### config.mk
export PLATFORM = ihp-sg13g2
export DESIGN_NAME = framebuffer_reader_flat
export DESIGN_NICKNAME = d
export VERILOG_FILES = /design/src/rtl/framebuffer_reader_pkg.sv /design/src/rtl/framebuffer_reader_if.sv /design/src/rtl/framebuffer_reader_out_fifo.sv /design/src/rtl/framebuffer_reader.sv /design/src/flat_wrapper.sv
export SDC_FILE = /design/constraint.sdc
export NUM_CORES = 1
export LEC_CHECK = 0
export BUFFER_PORTS_ARGS = -buffer_cell sg13g2_buf_2
export CAP_MARGIN = 5
export CORE_MARGIN = 20
export CORE_UTILIZATION = 51
export CTS_BUF_LIST = sg13g2_buf_8
export DETAILED_ROUTE_END_ITERATION = 6
export HOLD_SLACK_MARGIN = 0.08
export PLACE_DENSITY = 0.82
export SYNTH_ARGS = -nofsm -noshare
export SYNTH_HDL_FRONTEND = slang
export SYNTH_SLANG_ARGS = --single-unit
### constraint.sdc
create_clock -name clk -period 1.2 [get_ports clk]
set_input_delay 0.3 -clock clk [delete_from_list [all_inputs] [get_ports clk]]
set_output_delay 0.3 -clock clk [all_outputs]
set_load 0.01 [all_outputs]
### src/rtl/framebuffer_reader_pkg.sv
// -----------------------------------------------------------------------------
// framebuffer_reader_pkg
// Shared constants and types for the framebuffer reader and the text writer
// that fills the same framebuffer RAM.
//   FB_BYTES      : bytes per frame (PAGES x COLS_PER_PAGE)
//   ADDR_W        : framebuffer RAM address width
//   COLS_PER_PAGE : columns per display page; one byte = 8 vertical pixels
//   PAGES         : display pages per frame
//   fb_state_e    : reader FSM state encoding
//   fb_byte_t     : byte plus page-start flag as stored in the output FIFO
// -----------------------------------------------------------------------------
package framebuffer_reader_pkg;

  localparam int FB_BYTES      = 1024;
  localparam int ADDR_W        = 14;
  localparam int COLS_PER_PAGE = 128;
  localparam int PAGES         = 8;
  localparam int COL_W         = $clog2(COLS_PER_PAGE);

  typedef enum logic [1:0] {
    IDLE  = 2'd0,
    FETCH = 2'd1,
    DRAIN = 2'd2,
    DONE  = 2'd3
  } fb_state_e;

  typedef struct packed {
    logic       page_start;
    logic [7:0] data;
  } fb_byte_t;

endpackage

### src/rtl/framebuffer_reader_if.sv
// -----------------------------------------------------------------------------
// framebuffer_reader_if
// Bundles the framebuffer RAM read port and the byte stream toward the display
// serializer. Signal directions are named from the reader's point of view.
//   o_ram_address / o_ram_rd_en : read request, data returns one cycle later
//   i_ram_data                  : RAM read data
//   o_byte_data / o_byte_valid  : byte stream out, i_byte_ready accepts
//   o_page_start                : flags the first byte of each page
// Modports: master = reader, slave = RAM + serializer side.
// -----------------------------------------------------------------------------
interface framebuffer_reader_if #(
  parameter int ADDR_W = framebuffer_reader_pkg::ADDR_W
);

  logic [ADDR_W-1:0] o_ram_address;
  logic              o_ram_rd_en;
  logic [7:0]        i_ram_data;
  logic [7:0]        o_byte_data;
  logic              o_byte_valid;
  logic              i_byte_ready;
  logic              o_page_start;

  modport master (
    output o_ram_address,
    output o_ram_rd_en,
    input  i_ram_data,
    output o_byte_data,
    output o_byte_valid,
    input  i_byte_ready,
    output o_page_start
  );

  modport slave (
    input  o_ram_address,
    input  o_ram_rd_en,
    output i_ram_data,
    input  o_byte_data,
    input  o_byte_valid,
    output i_byte_ready,
    input  o_page_start
  );

endinterface

### src/rtl/framebuffer_reader_out_fifo.sv
// -----------------------------------------------------------------------------
// fb_out_fifo
// Two-entry FIFO of byte + page-start flag with a valid/ready output side.
//   clk, i_rst_n : clock, asynchronous active-low reset (FIFO empties, data 0)
//   i_push       : write i_push_data this cycle
//   o_valid      : head entry present on o_data
//   i_ready      : consumer takes the head when o_valid is also high
//   o_count      : number of stored entries (0..2)
// Push and pop in the same cycle are both honoured, also when full.
// -----------------------------------------------------------------------------
module fb_out_fifo
  import framebuffer_reader_pkg::*;
(
  input  logic       clk,
  input  logic       i_rst_n,
  input  logic       i_push,
  input  fb_byte_t   i_push_data,
  output logic       o_valid,
  output fb_byte_t   o_data,
  input  logic       i_ready,
  output logic [1:0] o_count
);

  fb_byte_t   mem_q [2];
  logic       wr_ptr_q;
  logic       rd_ptr_q;
  logic [1:0] count_q;
  logic [1:0] count_d;
  logic       pop;
  logic       push_ok;

  assign pop     = (count_q != 2'd0) && i_ready;
  // A full FIFO can still take a push when the head leaves in the same cycle.
  assign push_ok = i_push && ((count_q != 2'd2) || pop);

  always_comb begin
    count_d = count_q;
    if (push_ok && !pop) begin
      count_d = count_q + 2'd1;
    end else if (pop && !push_ok) begin
      count_d = count_q - 2'd1;
    end
  end

  always_ff @(posedge clk or negedge i_rst_n) begin
    if (!i_rst_n) begin
      for (int i = 0; i < 2; i++) begin
        mem_q[i] <= '0;
      end
      wr_ptr_q <= 1'b0;
      rd_ptr_q <= 1'b0;
      count_q  <= 2'd0;
    end else begin
      if (push_ok) begin
        mem_q[wr_ptr_q] <= i_push_data;
        wr_ptr_q        <= ~wr_ptr_q;
      end
      if (pop) begin
        rd_ptr_q <= ~rd_ptr_q;
      end
      count_q <= count_d;
    end
  end

  assign o_valid = (count_q != 2'd0);
  assign o_data  = mem_q[rd_ptr_q];
  assign o_count = count_q;

endmodule

### src/rtl/framebuffer_reader.sv
// -----------------------------------------------------------------------------
// framebuffer_reader
// Streams one full frame (FB_BYTES bytes, ascending address) from the
// framebuffer RAM to the display serializer on each accepted frame request.
//   clk            : single clock, rising edge
//   i_rst_n        : asynchronous active-low reset; abandons any frame
//   i_frame_start  : one-cycle request, honoured only in IDLE
//   o_busy         : high from frame acceptance until the done cycle
//   o_frame_done   : one-cycle pulse right after the last byte handshake
//   bus (master)   : RAM read port and byte stream, see framebuffer_reader_if
// Reads are issued only while the FIFO can absorb every outstanding byte, so
// returned data is never dropped and i_byte_ready back-pressure stalls reads.
// -----------------------------------------------------------------------------
module framebuffer_reader
  import framebuffer_reader_pkg::*;
#(
  parameter int FB_BYTES = framebuffer_reader_pkg::FB_BYTES,
  parameter int ADDR_W   = framebuffer_reader_pkg::ADDR_W
) (
  input  logic                    clk,
  input  logic                    i_rst_n,
  input  logic                    i_frame_start,
  output logic                    o_busy,
  output logic                    o_frame_done,
  framebuffer_reader_if.master    bus
);

  localparam logic [ADDR_W-1:0] LAST_ADDR = ADDR_W'(FB_BYTES - 1);

  fb_state_e         state_q, state_d;
  logic [ADDR_W-1:0] addr_q, addr_d;
  logic              inflight_q;
  logic              inflight_page_q;
  logic              rd_en;

  fb_byte_t          fifo_head;
  fb_byte_t          fifo_push_data;
  logic              fifo_valid;
  logic [1:0]        fifo_count;
  logic              handshake;
  logic [2:0]        slots_used;

  assign handshake = fifo_valid && bus.i_byte_ready;

  // Slots committed after this edge: stored bytes plus the read in flight,
  // minus the byte leaving now. Counting the departing byte keeps one byte
  // per cycle with ready held high while never exceeding two entries.
  assign slots_used = {1'b0, fifo_count} + {2'b00, inflight_q} - {2'b00, handshake};

  always_comb begin
    state_d = state_q;
    addr_d  = addr_q;
    rd_en   = 1'b0;
    unique case (state_q)
      IDLE: begin
        if (i_frame_start) begin
          addr_d  = '0;
          state_d = FETCH;
        end
      end
      FETCH: begin
        if (slots_used < 3'd2) begin
          rd_en = 1'b1;
          if (addr_q == LAST_ADDR) begin
            state_d = DRAIN;
          end else begin
            addr_d = addr_q + 1'b1;
          end
        end
      end
      DRAIN: begin
        // Finish in the cycle right after the last handshake: nothing in
        // flight and the FIFO is empty now or empties at this edge.
        if (!inflight_q && ((fifo_count == 2'd0) ||
                            ((fifo_count == 2'd1) && handshake))) begin
          state_d = DONE;
        end
      end
      DONE: begin
        state_d = IDLE;
      end
      default: begin
        state_d = IDLE;
      end
    endcase
  end

  always_ff @(posedge clk or negedge i_rst_n) begin
    if (!i_rst_n) begin
      state_q         <= IDLE;
      addr_q          <= '0;
      inflight_q      <= 1'b0;
      inflight_page_q <= 1'b0;
    end else begin
      state_q    <= state_d;
      addr_q     <= addr_d;
      inflight_q <= rd_en;
      if (rd_en) begin
        inflight_page_q <= (addr_q[COL_W-1:0] == '0);
      end
    end
  end

  assign fifo_push_data = '{page_start: inflight_page_q, data: bus.i_ram_data};

  fb_out_fifo u_out_fifo (
    .clk         (clk),
    .i_rst_n     (i_rst_n),
    .i_push      (inflight_q),
    .i_push_data (fifo_push_data),
    .o_valid     (fifo_valid),
    .o_data      (fifo_head),
    .i_ready     (bus.i_byte_ready),
    .o_count     (fifo_count)
  );

  assign bus.o_ram_address = addr_q;
  assign bus.o_ram_rd_en   = rd_en;
  assign bus.o_byte_data   = fifo_head.data;
  assign bus.o_byte_valid  = fifo_valid;
  assign bus.o_page_start  = fifo_head.page_start && fifo_valid;

  assign o_busy       = (state_q == FETCH) || (state_q == DRAIN);
  assign o_frame_done = (state_q == DONE);

endmodule

### src/flat_wrapper.sv
// flat-port wrapper written by rule: the top's interface ports become plain ports
module framebuffer_reader_flat import framebuffer_reader_pkg::*;
#(
  parameter int FB_BYTES = framebuffer_reader_pkg::FB_BYTES,
  parameter int ADDR_W   = framebuffer_reader_pkg::ADDR_W
)
  (clk, i_rst_n, i_frame_start, o_busy, o_frame_done, bus_o_ram_address, bus_o_ram_rd_en, bus_i_ram_data, bus_o_byte_data, bus_o_byte_valid, bus_i_byte_ready, bus_o_page_start);
  framebuffer_reader_if #(.ADDR_W(ADDR_W)) bus_i ();
  input  logic clk;
  input  logic i_rst_n;
  input  logic i_frame_start;
  output logic o_busy;
  output logic o_frame_done;
  output wire logic [$bits(bus_i.o_ram_address)-1:0] bus_o_ram_address;
  output wire logic [$bits(bus_i.o_ram_rd_en)-1:0] bus_o_ram_rd_en;
  input wire logic [$bits(bus_i.i_ram_data)-1:0] bus_i_ram_data;
  output wire logic [$bits(bus_i.o_byte_data)-1:0] bus_o_byte_data;
  output wire logic [$bits(bus_i.o_byte_valid)-1:0] bus_o_byte_valid;
  input wire logic [$bits(bus_i.i_byte_ready)-1:0] bus_i_byte_ready;
  output wire logic [$bits(bus_i.o_page_start)-1:0] bus_o_page_start;
  assign bus_o_ram_address = bus_i.o_ram_address;
  assign bus_o_ram_rd_en = bus_i.o_ram_rd_en;
  assign bus_i.i_ram_data = bus_i_ram_data;
  assign bus_o_byte_data = bus_i.o_byte_data;
  assign bus_o_byte_valid = bus_i.o_byte_valid;
  assign bus_i.i_byte_ready = bus_i_byte_ready;
  assign bus_o_page_start = bus_i.o_page_start;
  framebuffer_reader #(.FB_BYTES(FB_BYTES), .ADDR_W(ADDR_W)) u_core (.clk(clk), .i_rst_n(i_rst_n), .i_frame_start(i_frame_start), .o_busy(o_busy), .o_frame_done(o_frame_done), .bus(bus_i));
endmodule
==> reports/qor.txt, run 1 <==
critical path class - reg -> out
Overall Global Routing Usage - 5.90%
Die ar. - 15400 sq um
predominant post-synthesis flop cell - dfrbpq_1
fillers - 313
RSZ-0062 raised after global routing - yes
Nets - 285
Inserted Clock Buffers - 9
Metal3 Wirelength - 2810 um
mapped cell area - 3600 sq um
total gr overflow - 0
clock-pin slew on the worst setup and hold paths - 30 ps
Post-Syn Area per Cell - 19.3 sq um
CP Depth - 6
CP max stage delay - 190 ps
share of cells above drive strength 1 - 25.1%
Setup-failing EPs final - 0
Area contributors post-synth - dfrbpq_1 54%, mux2_1 14%, a21oi_1 4.5%, or3_1 3.9%, o21ai_1 3.8%
Leak - 162 nW
drt via density - 6.02
nature of the critical path endpoint - primary output
initial antenna violation count - 0
final cell count without fillers - 271
final core occ - 68.4%
Die Wd - 124 um
top-count cell post-synth - dfrbpq_1
vias in the first global route - 1640
Root Driver - buf_8
Placement Rows - 21
num ports - 39
Max Clk Rate - 0.862 GHz
max-slew violation count - 0
top-area cell type share of the netlist area - 54.4%
maxcap violations - 0
Layout area overhead - 25.9%
Final Hold Vio Count - 0
Port Buffers - 38
Metal4 wire len - 126 um
worst path cell trace - nor2b_2 -> nor2_2 -> buf_2 -> o21ai_1 -> inv_1 -> buf_2
CORE AREA - 6630 sq um
syn_nets - 199
clock network latency to the later pin of the worst-skew pair - 170 ps
deepest clock path buffer count - 2
Max Fanout on Critical Path - 3
Syn. warnings - 1
Worst R2R Path Depth - 6
peak supply drop - 7.17 mV
Final min period - 1160 ps
Netlist cell types - 25
initial core utilization - 54.3%
Top delay family on crit path - buffers and inverters
CP required - 900 ps
first drt pass iteration count - 4
post-DP HPWL - 5130 um
ANT cells - 0
Die Y - 124 um
post-synthesis sequential area ratio - 54.4%
max-fanout violation count - 0
Post-Synthesis Cells - 187
Worst Skew - 3.27 ps
GPL Wtd Cong - 0.511
cell repeated most along the worst path - buf_2
pwr/cell area - 1220 nW/um^2
fin crit share - 96.6%
Buf+Inv Stages, Crit Path - 3
Tapcell Cnt - 0
worst min path class - reg -> reg
Synth area leader - dfrbpq_1
worst slew pin tran - 295 ps
Placed Instances - 253
Slew HR - 88.2%
FF+latch count, synth - 40
Hold Crit Depth - 1
Antenna Nets Post-Route - 0
routed wire length - 6450 um
WL per Instance - 23.8 um
WHS - 298 ps
Crit-path slowest cell - dfrbpq_2
arrival time worst endpoint - 860 ps
Worst setup SP type - flip-flop
Metal2 wire length - 3510 um
H-Tree Level Count - 3
largest net degree at the start of global routing - 9
PnR Total Power - 0.00553 W
DRT iter0 DRCs - 82
Residual DRC - 0
CTS tree - built
Post-synth top cells - 40 x dfrbpq_1, 28 x mux2_1, 18 x a21oi_1
outcome - finished, final reports clean
via count - 1631
first-pass GRT wire length - 10300 um
clk sinks - 40
## placed cells by master, fill, tap and decap left out
| cell | count |
|---|---|
| a21o_1 | 3 |
| a21oi_1 | 18 |
| a221oi_1 | 2 |
| and2_1 | 1 |
| and4_1 | 1 |
| buf_1 | 33 |
| buf_2 | 44 |
| buf_4 | 1 |
| buf_8 | 13 |
| dfrbpq_1 | 35 |
| dfrbpq_2 | 5 |
| inv_1 | 8 |
| mux2_1 | 28 |
| nand2_1 | 7 |
| nand2b_1 | 8 |
| nand3_1 | 6 |
| nand3b_1 | 1 |
| nand4_1 | 6 |
| nor2_1 | 9 |
| nor2_2 | 2 |
| nor2b_1 | 1 |
| nor2b_2 | 1 |
| nor3_1 | 2 |
| nor3_2 | 2 |
| nor4_1 | 2 |
| o21ai_1 | 15 |
| or3_1 | 11 |
| or4_1 | 3 |
| xnor2_1 | 1 |
| xor2_1 | 2 |
## power breakdown
group	switching (W)	total (W)	internal, W
clock network	0.000321	0.000870	0.000549
registers	0.000215	0.00276	0.00254
logic	0.000824	0.00191	0.00108
total	0.00136	0.00553	0.00417
## final cells by class
| cell class | instances | area [sq um] | area share, % |
|---|---|---|---|
| Multi-Input combinational cell | 132 | 1560 | 34.5 |
| Clock buffer | 9 | 212 | 4.68 |
| Timing Repair Buffer | 82 | 748 | 16.5 |
| Inverter | 8 | 43.5 | 0.960 |
| Sequential cell | 40 | 1970 | 43.4 |
## per-layer routing
| metal | share of wire (%) | global-route usage (%) |
|---|---|---|
| Metal2 | 54 | 14.7 |
| Metal3 | 44 | 9.55 |
| Metal4 | 2.0 | 0 |
| Metal5 | 0 | 0 |
## cell families (layout without fill, tap and decap cells)
family	Yosys count	count (layout)	share of synthesized area (%)
DFF	40	40	54.4
buffers and inverters	15	99	2.72
AOI/OAI and AO/OA	38	38	10.2
and+or+nand+nor	63	63	17.4
muxes	28	28	14.1
xor gates and xnor gates	3	3	1.21
## stage by stage
stage | TNS, ps | area, sq um | setup WS [ps]
2_1_floorplan | 0 | 3600 | 37.3
3_3_place_gp | -165 | 4220 | -22.8
3_5_place_dp | -414 | 4220 | -52.4
4_1_cts | 0 | 4470 | 9.21
5_1_grt | -79.1 | 4530 | -42.4
6_report | 0 | 4530 | 40.3
## state kept, by name, indices dropped and copies added (netlist names)
name and cells:
u_core.u_out_fifo.rd_ptr_q 1, u_core.state_q 2, u_core.u_out_fifo.o_count 2, u_core.bus.o_ram_address 14, u_core.inflight_page_q 1, u_core.inflight_q 1
u_core.u_out_fifo.wr_ptr_q 1, u_core.u_out_fifo.mem_q 18
## repair_timing
action                     CTS  global route
pin swaps                    1             5
resized for setup            2             9
setup endpoints to repair    1            22
setup buffers                4             7
hold buffers                 0             0
## final timing paths
path	slack [ps]	endpoint	from
max reg2reg	60	u_core.bus.o_ram_address[12]$_DFFE_PN0P_	u_core.bus.o_ram_address[8]$_DFFE_PN0P_
min reg2reg	300	u_core.u_out_fifo.wr_ptr_q$_DFFE_PN0P_	u_core.u_out_fifo.wr_ptr_q$_DFFE_PN0P_
min	300	u_core.u_out_fifo.wr_ptr_q$_DFFE_PN0P_	u_core.u_out_fifo.wr_ptr_q$_DFFE_PN0P_
max	40	bus_o_ram_rd_en	u_core.u_out_fifo.o_count[0]$_DFFE_PN0P_
max in group asynchronous	520	u_core.inflight_page_q$_DFFE_PN0P_	i_rst_n
min in group asynchronous	380	u_core.bus.o_ram_address[11]$_DFFE_PN0P_	i_rst_n
(Power assumes the default switching activity.)
==> inputs of run 2 (changes only) <==
- CELL_PAD_IN_SITES_DETAIL_PLACEMENT: not set -> 1
- CELL_PAD_IN_SITES_GLOBAL_PLACEMENT: not set -> 1
- CORE_UTILIZATION: 51 -> 42
==> run 2 against run 1 <==
Net effect:
- non-clock buffer count is 3 higher
- cell count is 1.1% higher
- critical path depth is 1 lower
- clock-buffer cell count stayed put
- sequential power hardly changed
- clock skew is 1.6 ps lower
- clock power is 2% higher
- routed wire length is 12% higher
- highest routed layer unchanged
- design area hardly changed
- via count stayed put
- fmax is 0.62% lower
==> reports/qor.txt, run 2 (synthesized netlist as in run 1, its figures left out) <==
outcome - finished, final reports clean
Final Hold Vio Count - 0
pwr/cell area - 1220 nW/um^2
post-DP HPWL - 5590 um
clock-pin slew on the worst setup and hold paths - 30 ps
Largest Register - u_core.u_out_fifo.mem_q
Tapcell Cnt - 0
arrival time worst endpoint - 870 ps
via count - 1631
Top delay family on crit path - flip-flops
Placement Rows - 23
Max Clk Rate - 0.857 GHz
Worst setup SP type - flip-flop
critical path class - reg -> out
GPL Wtd Cong - 0.522
drt via density - 5.95
Slew HR - 89.8%
num ports - 39
worst path cell trace - nor2b_2 -> nor2_1 -> o21ai_1 -> inv_1 -> buf_2
maxcap violations - 0
Max Fanout on Critical Path - 3
Multi-input gate area - 1560 sq um
Die ar. - 17600 sq um
Crit-path slowest cell - dfrbpq_1
Worst R2R Path Depth - 7
share of cells above drive strength 1 - 22.6%
PnR worst setup slack - 33.2 ps
H-Tree Level Count - 3
worst slack, placed - -49.2 ps
Leak - 216 nW
peak supply drop - 7.01 mV
Hold Crit Depth - 1
worst slew pin tran - 256 ps
initial antenna violation count - 0
FF/Latch Area - 1960 sq um
first-pass GRT wire length - 11200 um
ANT cells - 0
flip-flop count of the largest register after layout - 18
Inserted Clock Buffers - 9
Antenna Nets Post-Route - 0
Port Buffers - 38
clock network latency to the later pin of the worst-skew pair - 170 ps
Nets - 288
nature of the critical path endpoint - primary output
Setup-failing EPs final - 0
Die Wd - 133 um
deepest clock path buffer count - 2
most frequent cells in the layout - 39 x buf_2, 39 x buf_1, 38 x dfrbpq_1
total gr overflow - 0
Worst Skew - 1.67 ps
CP required - 900 ps
WL per Instance - 26.4 um
routed wire length - 7250 um
Layout area overhead - 26.0%
CTS tree - built
initial core utilization - 45.0%
worst min path class - reg -> reg
max-slew violation count - 0
Final min period - 1170 ps
fillers - 536
max-fanout violation count - 0
Die Y - 133 um
clk sinks - 40
Residual DRC - 0
Overall Global Routing Usage - 5.83%
vias in the first global route - 1725
CP Depth - 5
largest net degree at the start of global routing - 9
RSZ-0062 raised after global routing - yes
CORE AREA - 8010 sq um
DRT iter0 DRCs - 40
first drt pass iteration count - 4
fin crit share - 97.2%
Root Driver - buf_8
PnR Total Power - 0.00556 W
CP max stage delay - 200 ps
Buf+Inv Stages, Crit Path - 2
Metal2 wire length - 4100 um
Metal4 wire len - 26 um
Metal3 Wirelength - 3120 um
## run 2: cell count changes in the layout (fill, tap and decap cells not counted), moves of 2 or more
cell	delta
buf_1	+6
buf_2	-5
buf_4	+4
dfrbpq_2	-3
buf_8	-2
dfrbpq_1	+3
## run 2: layer usage
layer,vias to the layer above,part of all wire [%],global-route usage (%)
Metal5,-,0,0
Metal4,0,0.36,0
Metal3,9,43,9.25
Metal2,737,57,14.7
Metal1,885,-,-
## run 2: power by group
group	switching (W)	internal, W
Combinational	0.000870	0.00107
Clock	0.000338	0.000550
Sequential	0.000197	0.00253
Total	0.00141	0.00415
## run 2: worst reg2reg max path, delay by kind of cell (launching register included)
kind	cells	stage delay (ps)
and+or+nand+nor	2	330
AOI/OAI and AO/OA	3	320
buffers and inverters	2	170
DFF	1	190
## run 2: path summary, 6_finish.rpt
| kind | from | slack (ps) | end |
|---|---|---|---|
| min in group asynchronous | i_rst_n | 450 | u_core.bus.o_ram_address[9]$_DFFE_PN0P_ |
| max in group asynchronous | i_rst_n | 560 | u_core.u_out_fifo.mem_q[9]$_DFFE_PN0P_ |
| min reg2reg | u_core.u_out_fifo.wr_ptr_q$_DFFE_PN0P_ | 300 | u_core.u_out_fifo.wr_ptr_q$_DFFE_PN0P_ |
| max reg2reg | u_core.u_out_fifo.o_count[0]$_DFFE_PN0P_ | 70 | u_core.state_q[1]$_DFFE_PN0P_ |
| min | u_core.u_out_fifo.wr_ptr_q$_DFFE_PN0P_ | 300 | u_core.u_out_fifo.wr_ptr_q$_DFFE_PN0P_ |
| max | u_core.u_out_fifo.o_count[0]$_DFFE_PN0P_ | 30 | bus_o_ram_rd_en |
## run 2: repair_timing
item,CTS,global route
pin swaps,1,5
gates resized for setup,0,8
hold buffers,0,0
setup buffers,1,5
endpoints found under the setup margin,1,18
## run 2: area by class of cell
cell class / instances / area share (%)
timing repair buffer: 85 / 16.7
clock buffer: 9 / 4.68
inverter: 8 / 0.960
sequential: 40 / 43.3
multi-input combinational: 132 / 34.4
## run 2: per-stage QoR
stage	TNS (ps)	std cells	hold slack, ps	utilization, %	cell area [sq um]
4_1_cts	0	269	300	55.7	4470
5_1_grt	-101	274	316	56.6	4540
2_1_floorplan	0	187	271	-	3600
3_3_place_gp	0	259	285	53.0	4250
6_report	0	274	300	56.6	4540
3_5_place_dp	-341	259	290	53.0	4250
